`src/rtl/signed_minmax_tracker_if.sv`:
```
// Sample stream and tracked-window status bundle for signed_minmax_tracker.
interface signed_minmax_tracker_if #(
  parameter int unsigned WIDTH     = 8,
  parameter int unsigned CNT_WIDTH = 8
);
  logic [WIDTH-1:0]     I;
  logic                 I_valid;
  logic                 CLR;
  logic [WIDTH-1:0]     O_min;
  logic [WIDTH-1:0]     O_max;
  logic [CNT_WIDTH-1:0] O_count;
  logic                 O_valid;
  logic                 O_sat;
  logic                 O_new_min;
  logic                 O_new_max;

  // Producer side: drives samples, observes window status.
  modport master (
    output I, I_valid, CLR,
    input  O_min, O_max, O_count, O_valid, O_sat, O_new_min, O_new_max
  );

  // Tracker side.
  modport slave (
    input  I, I_valid, CLR,
    output O_min, O_max, O_count, O_valid, O_sat, O_new_min, O_new_max
  );
endinterface

```
`src/rtl/signed_minmax_tracker.sv`:
```
// Running signed min/max tracker with saturating sample count and
// one-cycle new-extreme pulses. All outputs come straight from flops.
module signed_minmax_tracker #(
  parameter int unsigned WIDTH     = 8,
  parameter int unsigned CNT_WIDTH = 8
) (
  input logic                  CLK,
  input logic                  ASYNCRESET,
  signed_minmax_tracker_if.slave bus
);

  localparam logic [CNT_WIDTH-1:0] CNT_MAX = '1;
  localparam logic [CNT_WIDTH-1:0] CNT_ONE = CNT_WIDTH'(1);

  typedef enum logic [1:0] {
    ST_EMPTY     = 2'd0,
    ST_TRACKING  = 2'd1,
    ST_SATURATED = 2'd2
  } state_e;

  state_e               state_q, state_d;
  logic [WIDTH-1:0]     min_q, min_d;
  logic [WIDTH-1:0]     max_q, max_d;
  logic [CNT_WIDTH-1:0] cnt_q, cnt_d;
  logic                 valid_q, valid_d;
  logic                 sat_q, sat_d;
  logic                 new_min_q, new_min_d;
  logic                 new_max_q, new_max_d;

  logic                 min_le_c;
  logic                 max_le_c;

  // Signed-LE comparators: sample vs current min, current max vs sample.
  assign min_le_c = $signed(bus.I) <= $signed(min_q);
  assign max_le_c = $signed(max_q) <= $signed(bus.I);

  // Next-state and next-output decode.
  always_comb begin
    state_d   = state_q;
    min_d     = min_q;
    max_d     = max_q;
    cnt_d     = cnt_q;
    new_min_d = 1'b0;
    new_max_d = 1'b0;

    if (bus.CLR && !bus.I_valid) begin
      state_d = ST_EMPTY;
      min_d   = '0;
      max_d   = '0;
      cnt_d   = '0;
    end else if (bus.I_valid) begin
      if (bus.CLR || (state_q == ST_EMPTY)) begin
        // First sample of a window seeds both extremes without pulsing.
        min_d   = bus.I;
        max_d   = bus.I;
        cnt_d   = CNT_ONE;
        state_d = (CNT_ONE == CNT_MAX) ? ST_SATURATED : ST_TRACKING;
      end else begin
        if (min_le_c) min_d = bus.I;
        if (max_le_c) max_d = bus.I;
        new_min_d = min_le_c && (bus.I != min_q);
        new_max_d = max_le_c && (bus.I != max_q);
        if (state_q == ST_TRACKING) begin
          cnt_d = cnt_q + CNT_ONE;
          if (cnt_d == CNT_MAX) state_d = ST_SATURATED;
        end
      end
    end

    valid_d = (state_d != ST_EMPTY);
    sat_d   = (state_d == ST_SATURATED);
  end

  // State and output registers.
  always_ff @(posedge CLK or posedge ASYNCRESET) begin
    if (ASYNCRESET) begin
      state_q   <= ST_EMPTY;
      min_q     <= '0;
      max_q     <= '0;
      cnt_q     <= '0;
      valid_q   <= 1'b0;
      sat_q     <= 1'b0;
      new_min_q <= 1'b0;
      new_max_q <= 1'b0;
    end else begin
      state_q   <= state_d;
      min_q     <= min_d;
      max_q     <= max_d;
      cnt_q     <= cnt_d;
      valid_q   <= valid_d;
      sat_q     <= sat_d;
      new_min_q <= new_min_d;
      new_max_q <= new_max_d;
    end
  end

  assign bus.O_min     = min_q;
  assign bus.O_max     = max_q;
  assign bus.O_count   = cnt_q;
  assign bus.O_valid   = valid_q;
  assign bus.O_sat     = sat_q;
  assign bus.O_new_min = new_min_q;
  assign bus.O_new_max = new_max_q;

endmodule

```
`src/flat_wrapper.sv`:
```
// flat-port wrapper written by rule: the top's interface ports become plain ports
module signed_minmax_tracker_flat 
#(
  parameter int unsigned WIDTH     = 8,
  parameter int unsigned CNT_WIDTH = 8
)
  (CLK, ASYNCRESET, bus_I, bus_I_valid, bus_CLR, bus_O_min, bus_O_max, bus_O_count, bus_O_valid, bus_O_sat, bus_O_new_min, bus_O_new_max);
  signed_minmax_tracker_if #(.WIDTH(WIDTH), .CNT_WIDTH(CNT_WIDTH)) bus_i ();
  input logic CLK;
  input logic ASYNCRESET;
  input wire logic [$bits(bus_i.I)-1:0] bus_I;
  input wire logic [$bits(bus_i.I_valid)-1:0] bus_I_valid;
  input wire logic [$bits(bus_i.CLR)-1:0] bus_CLR;
  output wire logic [$bits(bus_i.O_min)-1:0] bus_O_min;
  output wire logic [$bits(bus_i.O_max)-1:0] bus_O_max;
  output wire logic [$bits(bus_i.O_count)-1:0] bus_O_count;
  output wire logic [$bits(bus_i.O_valid)-1:0] bus_O_valid;
  output wire logic [$bits(bus_i.O_sat)-1:0] bus_O_sat;
  output wire logic [$bits(bus_i.O_new_min)-1:0] bus_O_new_min;
  output wire logic [$bits(bus_i.O_new_max)-1:0] bus_O_new_max;
  assign bus_i.I = bus_I;
  assign bus_i.I_valid = bus_I_valid;
  assign bus_i.CLR = bus_CLR;
  assign bus_O_min = bus_i.O_min;
  assign bus_O_max = bus_i.O_max;
  assign bus_O_count = bus_i.O_count;
  assign bus_O_valid = bus_i.O_valid;
  assign bus_O_sat = bus_i.O_sat;
  assign bus_O_new_min = bus_i.O_new_min;
  assign bus_O_new_max = bus_i.O_new_max;
  signed_minmax_tracker #(.WIDTH(WIDTH), .CNT_WIDTH(CNT_WIDTH)) u_core (.CLK(CLK), .ASYNCRESET(ASYNCRESET), .bus(bus_i));
endmodule
```
`config.mk`:
```
export PLATFORM = ihp-sg13g2
export DESIGN_NAME = signed_minmax_tracker_flat
export DESIGN_NICKNAME = d
export VERILOG_FILES = /design/src/rtl/signed_minmax_tracker_if.sv /design/src/rtl/signed_minmax_tracker.sv /design/src/flat_wrapper.sv
export SDC_FILE = /design/constraint.sdc
export NUM_CORES = 1
export LEC_CHECK = 0
export BUFFER_PORTS_ARGS = -buffer_cell sg13g2_buf_2
export CORE_MARGIN = 25
export CORE_UTILIZATION = 30
export DETAILED_ROUTE_END_ITERATION = 12
export PLACE_DENSITY_LB_ADDON = 0.2
export SYNTH_ARGS = -nofsm -noshare
export SYNTH_HDL_FRONTEND = slang
export SYNTH_SLANG_ARGS = --single-unit
```
`constraint.sdc`:
```
create_clock -name CLK -period 1.9 [get_ports CLK]
set_clock_uncertainty 0.2 [all_clocks]
set_input_delay 0.38 -clock CLK [delete_from_list [all_inputs] [get_ports CLK]]
set_output_delay 0.38 -clock CLK [all_outputs]
set_load 0.005 [all_outputs]
```
* Word level (Yosys, flattened, before mapping)
Cells that the tools add are included.
Word-level totals: register bits 30, latch bits 0, bits in writable memories 0, bits in read-only memories 0, input port bits 12, output and inout port bits 28, word-level logic and storage cells 53, memories 0
Operators by class: add/sub/neg operators 1, multipliers 0, div/mod/pow operators 0, $lt $le $gt $ge 2, equality and inequality tests 5, shifts and indexed selects 0, multiplexer cells 23, bitwise gates (word level) 0, reduce and logical (&&, ||, !) cells 14
Operators by type and width (number):
- 8-bit 2-to-1 mux | 12
- 8-bit <= comparator | 2
- 8-bit inequality test | 2
- 2-bit 2-to-1 mux | 5
- 3-bit nonzero test | 3
- 8-bit by 1-bit adder with 8-bit output, second input constant | 1
- 8-bit == test, second input constant | 1
- 1-bit 2-to-1 mux | 6
- 2-bit AND reduction | 3
- 2-bit nonzero test | 2
- 1-bit logical AND | 3
- 2-bit by 1-bit == test with 1-bit output, second input constant | 1
- 2-bit == test, second input constant | 1
- 2-bit zero test | 1
- 1-bit zero test | 1
- 1-bit logical OR | 1

* Longest topological paths before layout
Gate-level depths: netlist of the first run.
word-level depth 8, gate-level depth with buffers 9, gate-level depth less buffers 6

* Least setup slack after synthesis of the first run
No wires, ideal clock.
path kind input to register, from input port bus_I[1], to register u_core.min_q[0], in the netlist u_core.bus.O_min[0], library setup time 0.129 ns, data arrival time 1.252 ns, required time 1.571 ns, slack 0.319 ns, stages 8, path buffers 2, cell sequence buf_8 xor2_1 or4_1 nor4_2 a221oi_1 buf_4 nand2b_2 o21ai_1
Between the ends: cells in the longest elaborated chain, start to end 3
Ends and longest elaborated chain:
- from (decl) | line flat_wrapper.sv:11 | input wire logic [$bits(bus_i.I)-1:0] bus_I;
- 8-bit <= comparator | line signed_minmax_tracker.sv:34 | assign min_le_c = $signed(bus.I) <= $signed(min_q);
- 3-bit nonzero test (no source line)
- 2-bit AND reduction (no source line)
- to (signal assigned) | line signed_minmax_tracker.sv:87 | min_q <= min_d;
- to (decl) | line signed_minmax_tracker.sv:22 | logic [WIDTH-1:0] min_q, min_d;
Every way passes these cells. A chain may end at the register's enable or synchronous reset.

* Worst setup path after layout of the first run
from input port bus_I[3], to register u_core.min_q[4], in the netlist u_core.bus.O_min[4]
The elaborated chain is that of the path after synthesis.

==> flow_results.org, run 1 <==
** Outcome
- Run status :: finished, final reports clean

** Yosys
- In the synthesized netlist the dominant register cell turns out to be sg13g2_dfrbpq_1.
- For this run, the register share of the synthesized area comes to 0.4605.
- Dominant cell type by area after synthesis :: sg13g2_dfrbpq_1
- Count of mapped cells out of synthesis :: 209
- Avg Cell Area, Syn :: 15.27 um^2
- Share of the synthesized area in the top cell type :: 0.4605
- Among all cell types in the netlist, the one instantiated most often is sg13g2_dfrbpq_1.
- Number of nets produced by synthesis :: 221
- Yosys warning count :: 1
- In the synthesized netlist, the cells that appear most often are sg13g2_dfrbpq_1, sg13g2_o21ai_1, sg13g2_nand2_1.
- The mapped netlist covers 3192 um^2.
- In this run, distinct cell masters in the synthesized netlist total 27.
- The synthesized design contains 30 register bits.
- Synth top area cells :: sg13g2_dfrbpq_1, sg13g2_o21ai_1, sg13g2_a21oi_1, sg13g2_nand2_1, sg13g2_nand2b_1

** Pwr
- Switching part of the total power :: 0.2049
- Combinational cell fraction of total power :: 0.145
- Internal cell power :: 1185 uW
- The design draws 1491 uW.
- Net switching power :: 305.5 uW
- Clock power share :: 0.223
- The share of total power dissipated in sequential elements is 0.632.
- For this design the ratio of total power to cell area is 403.1 nW/um^2.
- Peak supply drop :: 0.001726 V
- Static Leak :: 0.4064 uW

** Detailed routing
- Summed over all nets, wire length on Metal4 after detailed routing comes to 47 um.
- Signal routing reaches up to Metal4.
- For this block, the via count after detailed routing is 1572.
- Post-detailed-route via-to-cell ratio :: 5.866
- Routed wire length on Metal3 :: 3276 um
- After detailed routing, the number of remaining DRC violations is 0.
- Average wire length per cell after detail routing :: 26.56 um
- After detailed routing, the total wire length is 7119 um.
- The count of nets left with antenna violations once routing finished came out at 0.
- The first routing iteration left 88 violations.
- Length of routed wiring on Metal2 :: 3796 um
- Iteration count of the initial detailed-routing pass :: 4

** Worst setup path
- On the worst path, the slowest cell contributes a delay of 0.22 ns.
- Buffer and inverter count on the worst path :: 2
- Max FO, Critical Path :: 8
- The largest individual stage delay along the critical path comes from the cell sg13g2_buf_1.
- At the worst endpoint, the arrival time is 1.46 ns.
- Data on the critical path is required at its endpoint by 1.79 ns.
- CP dominant cell by count :: sg13g2_o21ai_1
- Worst R2R Path Depth :: 7
- Traced cell by cell, the critical path runs through buf_2 -> or2_2 -> a221oi_1 -> o21ai_1 -> a221oi_1 -> buf_1 -> o21ai_1 -> o21ai_1.
- Broken down by cell family, the worst path's largest delay share belongs to compound AO/OA/AOI/OAI gates.
- The worst setup path is launched from an input port.
- Critical path depth in cells :: 8
- Endpoint type of the worst setup path :: register
- The worst register-to-register path begins at u_core.bus.O_min[3].
- CP startpoint :: bus_I[3]
- Worst setup path class :: input port to register

** Timing
- Hold timing on the final database bottoms out at a slack of 0.1202 ns.
- The worst pin sits at a relative slew slack of 0.9009.
- For this run, the top clock speed supported by timing is 0.6358 GHz.
- Total Negative Setup Slacks :: 0 ns
- At the pin with the least slew margin, the transition time is 0.2484 ns.
- Setup repair after global routing left no endpoint under its margin.
- Final period utilization :: 0.8278
- Number of max-fanout violations in the final report :: 0
- Worst-case setup margin in the final layout :: 0.3271 ns
- Endpoints failing hold :: 0
- The number of max-slew violations in the final report is 0.
- Min Tclk post-route :: 1.573 ns
- Final count of negative-setup-slack endpoints :: 0

** Clock network
- Once the clock tree was built, the resizer swapped 0 gates to a different size.
- Clock sinks :: 30
- Buffers inserted during clock tree synthesis total 9.
- Total number of H-tree levels :: 3
- Clock-pin slew was measured on the worst setup and hold paths at 0.04 ns.
- Post-CTS Repair Setup Buffers :: 0
- CTS tree :: done
- For the worst-skew pair, the clock arrives at the later sink with an insertion delay of 0.23 ns.
- Max clock buf depth :: 2
- CTS Hold Buffers Added :: 0
- CTS placed an instance of sg13g2_buf_4 at the clock tree root.

** Finish
- Fraction of layout cells with a size suffix above 1 :: 0.2015
- The multi-input combinational cells in the finished layout cover a total of 1526 um^2.
- The net count of the finished layout is 280.
- In the final layout, flip-flops and latches occupy 1470 um^2.
- The repair_antennas step left the layout with diodes totalling 0.
- For this run, the share of the core covered by cells in the final layout is 0.3682.
- Filler cell count :: 690
- Area growth from synthesis to final layout :: 15.92%

** Placement
- At the placement stage, the worst setup path has a slack of 0.1023 ns.
- Routability-driven placement finished with a final weighted congestion of 0.5099.
- Final HPWL DP :: 5501 um
- Input and output buffers added on the ports amount to 39.

** Die
- The die covers 23450 um^2.
- The initial utilization of the core area, before any placement, comes to 0.3176.
- The floorplan has 26 rows.
- Measured along the x axis, the die boundary spans 153.1 um.
- The die is 153.1 um tall.
- For this floorplan the total number of well-tap instances is 0.
- Core box area :: 10050 um^2
- Ports :: 40

** Min path
- The worst hold path passes through 2 cells.
- In this run the most critical hold path is launched from u_core.bus.O_min[0].
- The worst hold path belongs to the class register to register.

** GRT
- Summed over all layers, the global routing overflow is 0.
- Overall global routing resource usage :: 0.04361
- Maximum number of pins on one net before global-route repair :: 9
- Wire length of the first global-routing pass :: 11220 um
- Number of global-route vias before repair :: 1701
- The number of antenna violations at the first check in global routing is 0.

** Run
- Across the run, the number of max-cap violations was 0.
-- cells by family after synthesis --
group | after synthesis | synth area share
xor gates and xnor gates | 11 | 0.05003
buffers and inverters | 24 | 0.06140
AOI/OAI and AO/OA | 62 | 0.1961
DFF | 30 | 0.4605
and+or+nand+nor | 82 | 0.2319
-- registers in the layout, summed over array words and instances, names as in the netlist --
| register | count |
|---|---|
| u_core.bus.O_count | 8 |
| u_core.bus.O_max | 8 |
| u_core.bus.O_min | 8 |
| u_core.state_q | 2 |
| u_core.bus.O_new_max | 1 |
| u_core.bus.O_new_min | 1 |
| u_core.bus.O_sat | 1 |
| u_core.bus.O_valid | 1 |
-- layout by cell type, fill, tap and decap left out, types with 3 or more instances in the layout --
cell type	netlist	routed
sg13g2_nor2b_1	12	12
sg13g2_or4_1	3	3
sg13g2_nand2b_1	15	15
sg13g2_nand2_1	19	19
sg13g2_and2_1	3	3
sg13g2_o21ai_1	29	29
sg13g2_a221oi_1	4	4
sg13g2_a21o_1	10	10
sg13g2_inv_1	17	19
sg13g2_xor2_1	5	5
sg13g2_buf_1	0	16
sg13g2_buf_2	3	39
sg13g2_dfrbpq_1	30	30
sg13g2_xnor2_1	6	6
sg13g2_nand3_1	7	7
sg13g2_a21oi_1	18	18
sg13g2_buf_4	2	9
sg13g2_nor2_1	13	13
sg13g2_nor3_1	3	3
-- layout make-up --
type                       instances  area share
inverter                          17     0.02501
clock buffer                       9     0.03531
timing repair buffer              55      0.1270
multi-input combinational        155      0.4125
clock inverter                     2    0.002943
sequential                        30      0.3973
-- power by group through the flow --
stage | sequential, uW | combinational [uW] | clock [uW]
6_report | 942 | 217 | 332
3_3_place_gp | 952 | 221 | 0
2_1_floorplan | 944 | 141 | 0
3_5_place_dp | 952 | 221 | 0
4_1_cts | 943 | 222 | 345
5_1_grt | 948 | 246 | 374
-- per-stage QoR --
stage	std cells	cell area, um^2
after floorplan	209	3192
after detailed placement	257	3558
after global placement	257	3558
after CTS	268	3700
after global routing	268	3700
final	268	3700
-- worst paths after layout --
kind | to | slack [ns]
worst max-delay path | u_core.bus.O_min[4] | 0.33
worst min-delay path | u_core.bus.O_min[0] | 0.12
worst max register to register | u_core.bus.O_min[4] | 0.37
worst min register to register | u_core.bus.O_min[0] | 0.12
max in group asynchronous | u_core.bus.O_min[4] | 0.84
min in group asynchronous | u_core.bus.O_new_min | 0.38
-- tightest hold or removal path, delay by kind of cell (launching register included) --
family	cells	cell delay [ns]
DFF	1	0.20
AOI/OAI and AO/OA	2	0.09
-- layer usage --
layer / vias to the layer above / global-route usage
Metal3: 15 / 0.06998
Metal5: - / 0
Metal4: 0 / 0
Metal1: 851 / -
Metal2: 706 / 0.1088
Note: power is estimated with default switching activity, not from simulation.
==> run 2, diff against run 1 <==
==> constraint.sdc (replaced) <==
create_clock -name CLK -period 1.3 [get_ports CLK]
set_clock_uncertainty 0.2 [all_clocks]
set_input_delay 0.26 -clock CLK [delete_from_list [all_inputs] [get_ports CLK]]
set_output_delay 0.26 -clock CLK [all_outputs]
set_load 0.005 [all_outputs]
==> run 2 against run 1 <==
Critical path depth shrank 1. Critical endpoint is now u_core.bus.O_min[5]. The run now ends with negative setup slack unresolved. Via count grew 11%. Largest cell class unchanged. Highest routed layer unchanged. Cell area grew 17%. Routed wire length grew 4.4%.
==> flow_results.org, run 2 (synthesis results as in run 1) <==
** Outcome
- Run status :: complete, but fails checks
- The final reports fail on negative setup slack.

** Timing
- Setup repair after global routing could not meet its margin everywhere.
- Worst-case setup margin in the final layout :: -0.09537 ns (-0.4225 ns)
- Final period utilization :: 1.073
- Pins over their slew limit :: 0 (unchanged)
- The number of failing hold endpoints at the final stage came to 0 (unchanged).
- Timing would allow up to 0.7167 GHz.
- The max-fanout violation count came to 0 (unchanged).
- Total Negative Setup Slacks :: -1.196 ns (-1.196 ns)
- The final setup violation count was 16 (+16).
- Relative max-transition margin :: 0.9073 (+0.006352)
- The worst path in the final design needs a cycle of 1.395 ns, including I/O delays and setup.
- Slew at the pin with the worst max-slew slack :: 0.2324 ns (-0.01593 ns)

** Run
- The reported max-cap violation count is 0 (unchanged).

** Placement
- The placer's final routability congestion estimate came to 0.4944 (-3.0%).
- The quantity of I/O buffers inserted on ports was 39 (unchanged).
- The post-DP HPWL is 5954 um (+8.3%).

** Worst setup path
- The worst setup path is captured at a register.
- CP cell instances :: or2_2 -> a221oi_1 -> o21ai_1 -> a221oi_1 -> buf_2 -> o21ai_1 -> o21ai_1
- Critical Path Slowest Stage Cell :: sg13g2_dfrbpq_2
- Counting stages on the worst path, the most repeated cell is sg13g2_o21ai_1.
- The count of buffering cells on the critical path with inverters included was 1 (-1).
- Arrival @ worst endpoint :: 1.28 ns (-0.18 ns)
- Beginning of the worst register-to-register path :: u_core.bus.O_min[3]
- The longest individual stage delay on the worst path came to 0.20 ns (-0.02 ns).
- CP startpoint :: u_core.bus.O_min[3]
- Worst setup path class :: register to register
- Register-to-register setup slack :: -0.1 ns (-0.47 ns)
- Critical path depth in cells :: 7 (-1)
- Critical path capture point :: u_core.bus.O_min[5]
- Among cell families on the critical path, the largest total delay comes from compound AO/OA/AOI/OAI gates.
- The critical path data required time is 1.19 ns (-0.60 ns).
- Worst R2R Path Depth :: 7 (unchanged)
- Category of the worst setup path launch point :: register
- In this run the critical register-to-register path is captured at u_core.bus.O_min[5].
- The maximum fanout encountered on the critical timing path was 8 (unchanged).

** GRT
- Antenna violations before repair :: 0 (unchanged)
- The global-route wire length before repair came to 11840 um (+5.5%).
- The overall global routing resource usage came to 0.04562 (+0.002018).
- Number of global-route vias before repair :: 1861 (+9.4%)
- The pin count of the biggest net entering global routing came to 9 (unchanged).
- The remaining global-route overflow came to 0 (unchanged).

** Clock network
- TritonCTS built the clock tree.
- The maximum level of the CTS H-tree came to 3 (unchanged).
- TritonCTS Buffers :: 9 (unchanged)
- Worst skew pair latency :: 0.23 ns (about the same)
- CTS Root Buffer Type :: sg13g2_buf_4
- The maximum root-to-sink buffer count was 2 (unchanged).
- The number of sinks handled by clock tree synthesis was 30 (unchanged).
- The quantity of hold-fixing buffers added after cts came to 0 (unchanged).
- The post-CTS clock slew at the launch and capture registers of the worst setup and hold paths was 0.04 ns (about the same).

** Die
- Number of well-tap cells placed :: 0 (unchanged)
- Initial cell density of the core :: 0.3176 (unchanged)
- The floorplan die area is 23450 um^2 (unchanged).
- The area of the core is 10050 um^2 (unchanged).
- The die span in x is 153.1 um (unchanged).
- The count of boundary I/O pins is 40 (unchanged).
- Row count :: 26 (unchanged)
- Height of the chip :: 153.1 um (unchanged)

** Finish
- From synthesis to final layout, the design area changed by 35.87%.
- Nets@finish :: 341 (+22%)
- The number of antenna cells inserted was 0 (unchanged).
- The share of final-layout standard cells stronger than drive strength 1 is 0.2584 (+0.05687).
- In the layout the commonest cells are sg13g2_buf_1, sg13g2_buf_2, sg13g2_o21ai_1.
- Most common cell after layout, fill and taps aside :: sg13g2_buf_1
- Core Util, Final :: 0.4316 (+0.06338)

** Pwr
- PwrDens :: 536.4 nW/um^2 (+33%)
- The worst ir drop on vdd was 0.006057 V (+250%).
- The leakage component of the power came to 0.3713 uW (-8.6%).

** Detailed routing
- Drt drc :: 0 (unchanged)
- Iteration count of the initial detailed-routing pass :: 4 (unchanged)
- Aggregate routed wire length :: 7431 um (+4.4%)
- Remaining antenna violation count after routing :: 0 (unchanged)
- Average wire length per cell after detail routing :: 22.59 um (-15%)
- The routed via count was 1752 (+11%).
- Starting DRC count in detailed routing :: 111 (+26%)
- Post-detailed-route via-to-cell ratio :: 5.325 (-9.2%)

** Min path
- Worst min-delay path category :: input port to register
==> run 2: changes by cell type in the layout (fill, tap and decap cells not counted), sizes merged <==
cell,before,now
buf,64,125
==> run 2: per-layer routing <==
metal   track usage  wire length (um)  up-vias  share of wire
Metal5            0                 0        -              0
Metal2       0.1151              3998      769           0.54
Metal1            -                 -      970              -
Metal4            0                28        0         0.0038
Metal3      0.07220              3403       13           0.46
==> run 2: layout make-up <==
type | instances | area (um^2)
Clock buffer | 9 | 130.6
Clock inverter | 2 | 10.89
Timing Repair Buffer | 116 | 1047
Inverter | 17 | 94.35
Multi-Input combinational cell | 155 | 1580
Sequential cell | 30 | 1473
Fill cell | 679 | 5712
==> run 2: report_power, final <==
group	internal (uW)	total [uW]	switching (uW)
Clock	257	495	238
Combinational	244	466	222
Sequential	1330	1360	33.4
Total	1830	2330	493
==> run 2: metrics by stage <==
stage / hold slack, ns / setup slack, ns / instance area [um^2] / cells / power, uW
5_1_grt: 0.1061 / -0.2508 / 4336 / 329 / 2443
6_report: 0.1100 / -0.09537 / 4336 / 329 / 2326
3_5_place_dp: 0.1034 / -0.2602 / 4082 / 316 / 1805
4_1_cts: 0.09624 / -0.1040 / 4291 / 329 / 2326
2_1_floorplan: 0.09868 / -0.1613 / 3192 / 209 / 1586
3_3_place_gp: 0.09742 / -0.2465 / 4082 / 316 / 1802
==> run 2: worst min-delay path, stage by stage <==
cell,delay (ns)
sg13g2_buf_2,0.08
sg13g2_nand2_1,0.05
sg13g2_a21oi_2,0.03
sg13g2_a21o_1,0.07
==> run 2: worst min path at each step <==
stage,from,endpoint,cells past startpoint
2_1_floorplan,u_core.bus.O_min[2],u_core.bus.O_min[2],2
3_3_place_gp,u_core.bus.O_min[0],u_core.bus.O_min[0],2
3_5_place_dp,u_core.bus.O_min[0],u_core.bus.O_min[0],2
4_1_cts,bus_I[7],u_core.bus.O_max[7],4
5_1_grt,bus_I[7],u_core.bus.O_max[7],4
6_report,bus_I[7],u_core.bus.O_max[7],4
==> run 2: timing repair <==
action	CTS	global route
setup endpoints to repair	16	18
pin swaps	9	11
setup buffers	2	0
gates resized for setup	13	7
==> run 3, diff against run 2 <==
==> constraint.sdc (replaced) <==
create_clock -name CLK -period 1.3 [get_ports CLK]
set_clock_uncertainty 0.2 [all_clocks]
set_input_delay 0.195 -clock CLK [delete_from_list [all_inputs] [get_ports CLK]]
set_output_delay 0.195 -clock CLK [all_outputs]
set_load 0.005 [all_outputs]
==> run 3 against run 2 <==
The flow still finishes with violations (negative setup slack). Die area unchanged. Utilization increased by 1.1 points. Clock power increased by 10%. Fmax decreased by 0.82%. Worst setup slack got worse by 0.012 ns. Total power increased by 2.7%. Critical path type unchanged. Highest routed layer unchanged. Largest cell class unchanged. Routed wire length increased by 0.82%. Final cell count increased by 4.0%.
==> flow_results.org, run 3 (synthesis results as in run 1) <==
** Detailed routing
- The total length of routed wires was 7492 um (+0.82%).
- The first-pass iteration count of the detailed router was 4 (unchanged).
- The total DRC errors in the routed layout came to 0 (unchanged).
- Via Count :: 1770 (+1.0%)
- Average wire length per cell after detail routing :: 21.91 um (-3.0%)
- Remaining antenna violation count after routing :: 0 (unchanged)
- The routed via count divided by cell count was 5.175 (-2.8%).
- Starting DRC count in detailed routing :: 96 (-14%)

** Pwr
- Clock power share :: 0.229 (+0.016)
- Switching part of the total power :: 0.2118 (-0.0002172)
- Internal cell power :: 1882 uW (+2.7%)
- The worst ir drop on vdd came to 0.003179 V (-48%).
- The sequential group share of total power came to 0.573 (-0.014).
- PwrDens :: 537.1 nW/um^2 (+0.12%)
- The combinational power share was 0.198 (-0.002).
- Static Leak :: 0.3640 uW (-2.0%)
- Net switching power :: 505.8 uW (+2.6%)

** Finish
- Area of all sequential standard cells :: 1481 um^2 (+0.49%)
- Core Util, Final :: 0.4426 (+0.01101)
- The filler cell count in the final layout is 671 (-1.2%).
- The number of antenna cells inserted was 0 (unchanged).
- The library cell used most frequently in the layout, excluding fill and tap cells, is sg13g2_buf_1.
- Highest-count cells in the layout ignoring fill and taps :: sg13g2_buf_1, sg13g2_buf_2, sg13g2_o21ai_1
- The non-filler instance count after layout was 342 (+4.0%).
- The share of final-layout standard cells stronger than drive strength 1 is 0.2573 (-0.001049).
- Combined area of the multi-input logic cells :: 1595 um^2 (+0.92%)
- The area growth from synthesis to layout is 39.34%.
- The net total in the final layout is 349 (+2.3%).

** Clock network
- Clock tree synthesis selected as its root buffer the cell sg13g2_buf_4.
- Clock sinks :: 30 (unchanged)
- Total number of H-tree levels :: 3 (unchanged)
- Max clock buf depth :: 2 (unchanged)
- Worst skew pair latency :: 0.23 ns (about the same)
- TritonCTS Buffers :: 9 (unchanged)
- TritonCTS built the clock tree.
- The post-CTS clock slew at the launch and capture registers of the worst setup and hold paths is 0.04 ns (about the same).

** GRT
- Wire length of the first global-routing pass :: 11980 um (+1.2%)
- Maximum number of pins on one net before global-route repair :: 9 (unchanged)
- Number of global-route vias before repair :: 1908 (+2.5%)
- The remaining global-route overflow was 0 (unchanged).
- Antenna violations before repair :: 0 (unchanged)
- Overall global routing resource usage :: 0.04609 (+0.0004626)

** Timing
- Relative max-transition margin :: 0.9198 (+0.01251)
- Pins over their slew limit :: 0 (unchanged)
- The final critical-path share of the clock period was 1.082 (+0.008863).
- The final setup violation count came to 16 (unchanged).
- The fmax is 0.7108 GHz (-0.82%).
- The number of failing hold endpoints at the final stage came to 0 (unchanged).
- Setup repair after global routing could not meet its margin everywhere.
- Worst-case setup margin in the final layout :: -0.1069 ns (-0.01152 ns)
- Number of max-fanout violations in the final report :: 0 (unchanged)
- Min Tclk post-route :: 1.407 ns (+0.01152 ns)
- The transition time of the tightest slew-check pin came to 0.2011 ns (-0.03137 ns).

** Placement
- The post-DP HPWL was 5903 um (-0.86%).
- The placer's final routability congestion estimate came to 0.4929 (-0.30%).
- The quantity of I/O buffers inserted on ports is 39 (unchanged).
- The number of instances in the placed design was 317 (+0.32%).

** Die
- Number of well-tap cells placed :: 0 (unchanged)
- The die span in x is 153.1 um (unchanged).
- Ports :: 40 (unchanged)
- Row count :: 26 (unchanged)
- Core box area :: 10050 um^2 (unchanged)
- Initial cell density of the core :: 0.3176 (unchanged)
- The floorplan die area is 23450 um^2 (unchanged).
- Height of the chip :: 153.1 um (unchanged)

** Outcome
- The final reports fail on negative setup slack.
- The flow ran to the end, but the final reports show violations.

** Min path
- The tightest min-delay check is of the input port to register type.

** Worst setup path
- The maximum fanout encountered on the critical timing path is 8 (unchanged).
- The worst setup path is captured at a register.
- Arrival @ worst endpoint :: 1.30 ns (+0.02 ns)
- The count of buffering cells on the critical path with inverters included was 1 (unchanged).
- Critical Path Slowest Stage Cell :: sg13g2_dfrbpq_2
- Stage delay of the slowest cell on the critical path :: 0.20 ns (about the same)
- CP dominant cell by count :: sg13g2_o21ai_1
- Worst setup path class :: register to register
- Family with the most delay on the worst path :: compound AO/OA/AOI/OAI gates
- Traced cell by cell, the critical path runs through or2_2 -> a221oi_1 -> o21ai_1 -> a221oi_1 -> buf_2 -> o21ai_1 -> o21ai_1.
- Data required time at the worst endpoint :: 1.19 ns (about the same)
- Category of the worst setup path launch point :: register

** Run
- Number of max-capacitance violations reported :: 0 (unchanged)
==> run 3: cell count changes in the layout (fill, tap and decap cells not counted), sizes merged <==
cell,before,now
buf,125,136
dlygate4sd3,0,2
==> run 3: repair_timing <==
action,CTS,global route
pin swaps,2,11
hold buffers,2,0
gates resized for setup,9,16
endpoints found under the hold margin,2,0
setup buffers,8,3
endpoints found under the setup margin,16,21
==> run 3: final cells by class <==
class | count | area share
Sequential cell | 30 | 0.3329
Clock buffer | 14 | 0.03754
Timing Repair Buffer | 124 | 0.2477
Multi-Input combinational cell | 155 | 0.3586
Inverter | 17 | 0.02081
Clock inverter | 2 | 0.002448
==> run 3: stage by stage <==
step | cell area, um^2 | setup TNS (ns) | setup WS, ns | hold WS, ns | total power (uW)
3_3_place_gp | 4072 | -2.807 | -0.2005 | 0.1234 | 1802
4_1_cts | 4378 | -1.196 | -0.1003 | 0.02254 | 2382
6_report | 4447 | -1.510 | -0.1069 | 0.04172 | 2388
3_5_place_dp | 4072 | -2.991 | -0.2156 | 0.1208 | 1804
2_1_floorplan | 3219 | -1.196 | -0.09023 | 0.05085 | 1591
5_1_grt | 4447 | -3.319 | -0.2417 | 0.03013 | 2518
==> run 3: per-layer routing <==
| layer | vias to the layer above | wire length [um] | track usage |
|---|---|---|---|
| Metal1 | 995 | - | - |
| Metal2 | 758 | 3928 | 0.1090 |
| Metal3 | 17 | 3474 | 0.07858 |
| Metal4 | 0 | 88 | 0 |
| Metal5 | - | 0 | 0 |
==> run 3: worst min-delay path, delay by kind of cell <==
family / cells / cell delay (ns)
buffers and inverters: 1 / 0.08
AOI/OAI and AO/OA: 2 / 0.10
and+or+nand+nor: 1 / 0.05
==> run 3: power groups by stage <==
stage	Combinational [uW]	Clock (uW)	Sequential (uW)
floorplan	208	0	1380
global placement	424	0	1380
detailed placement	425	0	1380
CTS	455	559	1370
global route	531	611	1380
finish	473	546	1370
==> run 3: path summary, 6_finish.rpt <==
kind                                       start                     to  slack (ns)  cells after the start
min in group asynchronous             ASYNCRESET  u_core.bus.O_count[1]        0.13                      2
min reg2reg                u_core.bus.O_count[5]  u_core.bus.O_count[5]        0.14                      2
min                                     bus_I[5]    u_core.bus.O_max[5]        0.04                      4
max                          u_core.bus.O_min[3]    u_core.bus.O_min[3]       -0.11                      7
max reg2reg                  u_core.bus.O_min[3]    u_core.bus.O_min[3]       -0.11                      7
max in group asynchronous             ASYNCRESET    u_core.bus.O_min[0]        0.53                      4
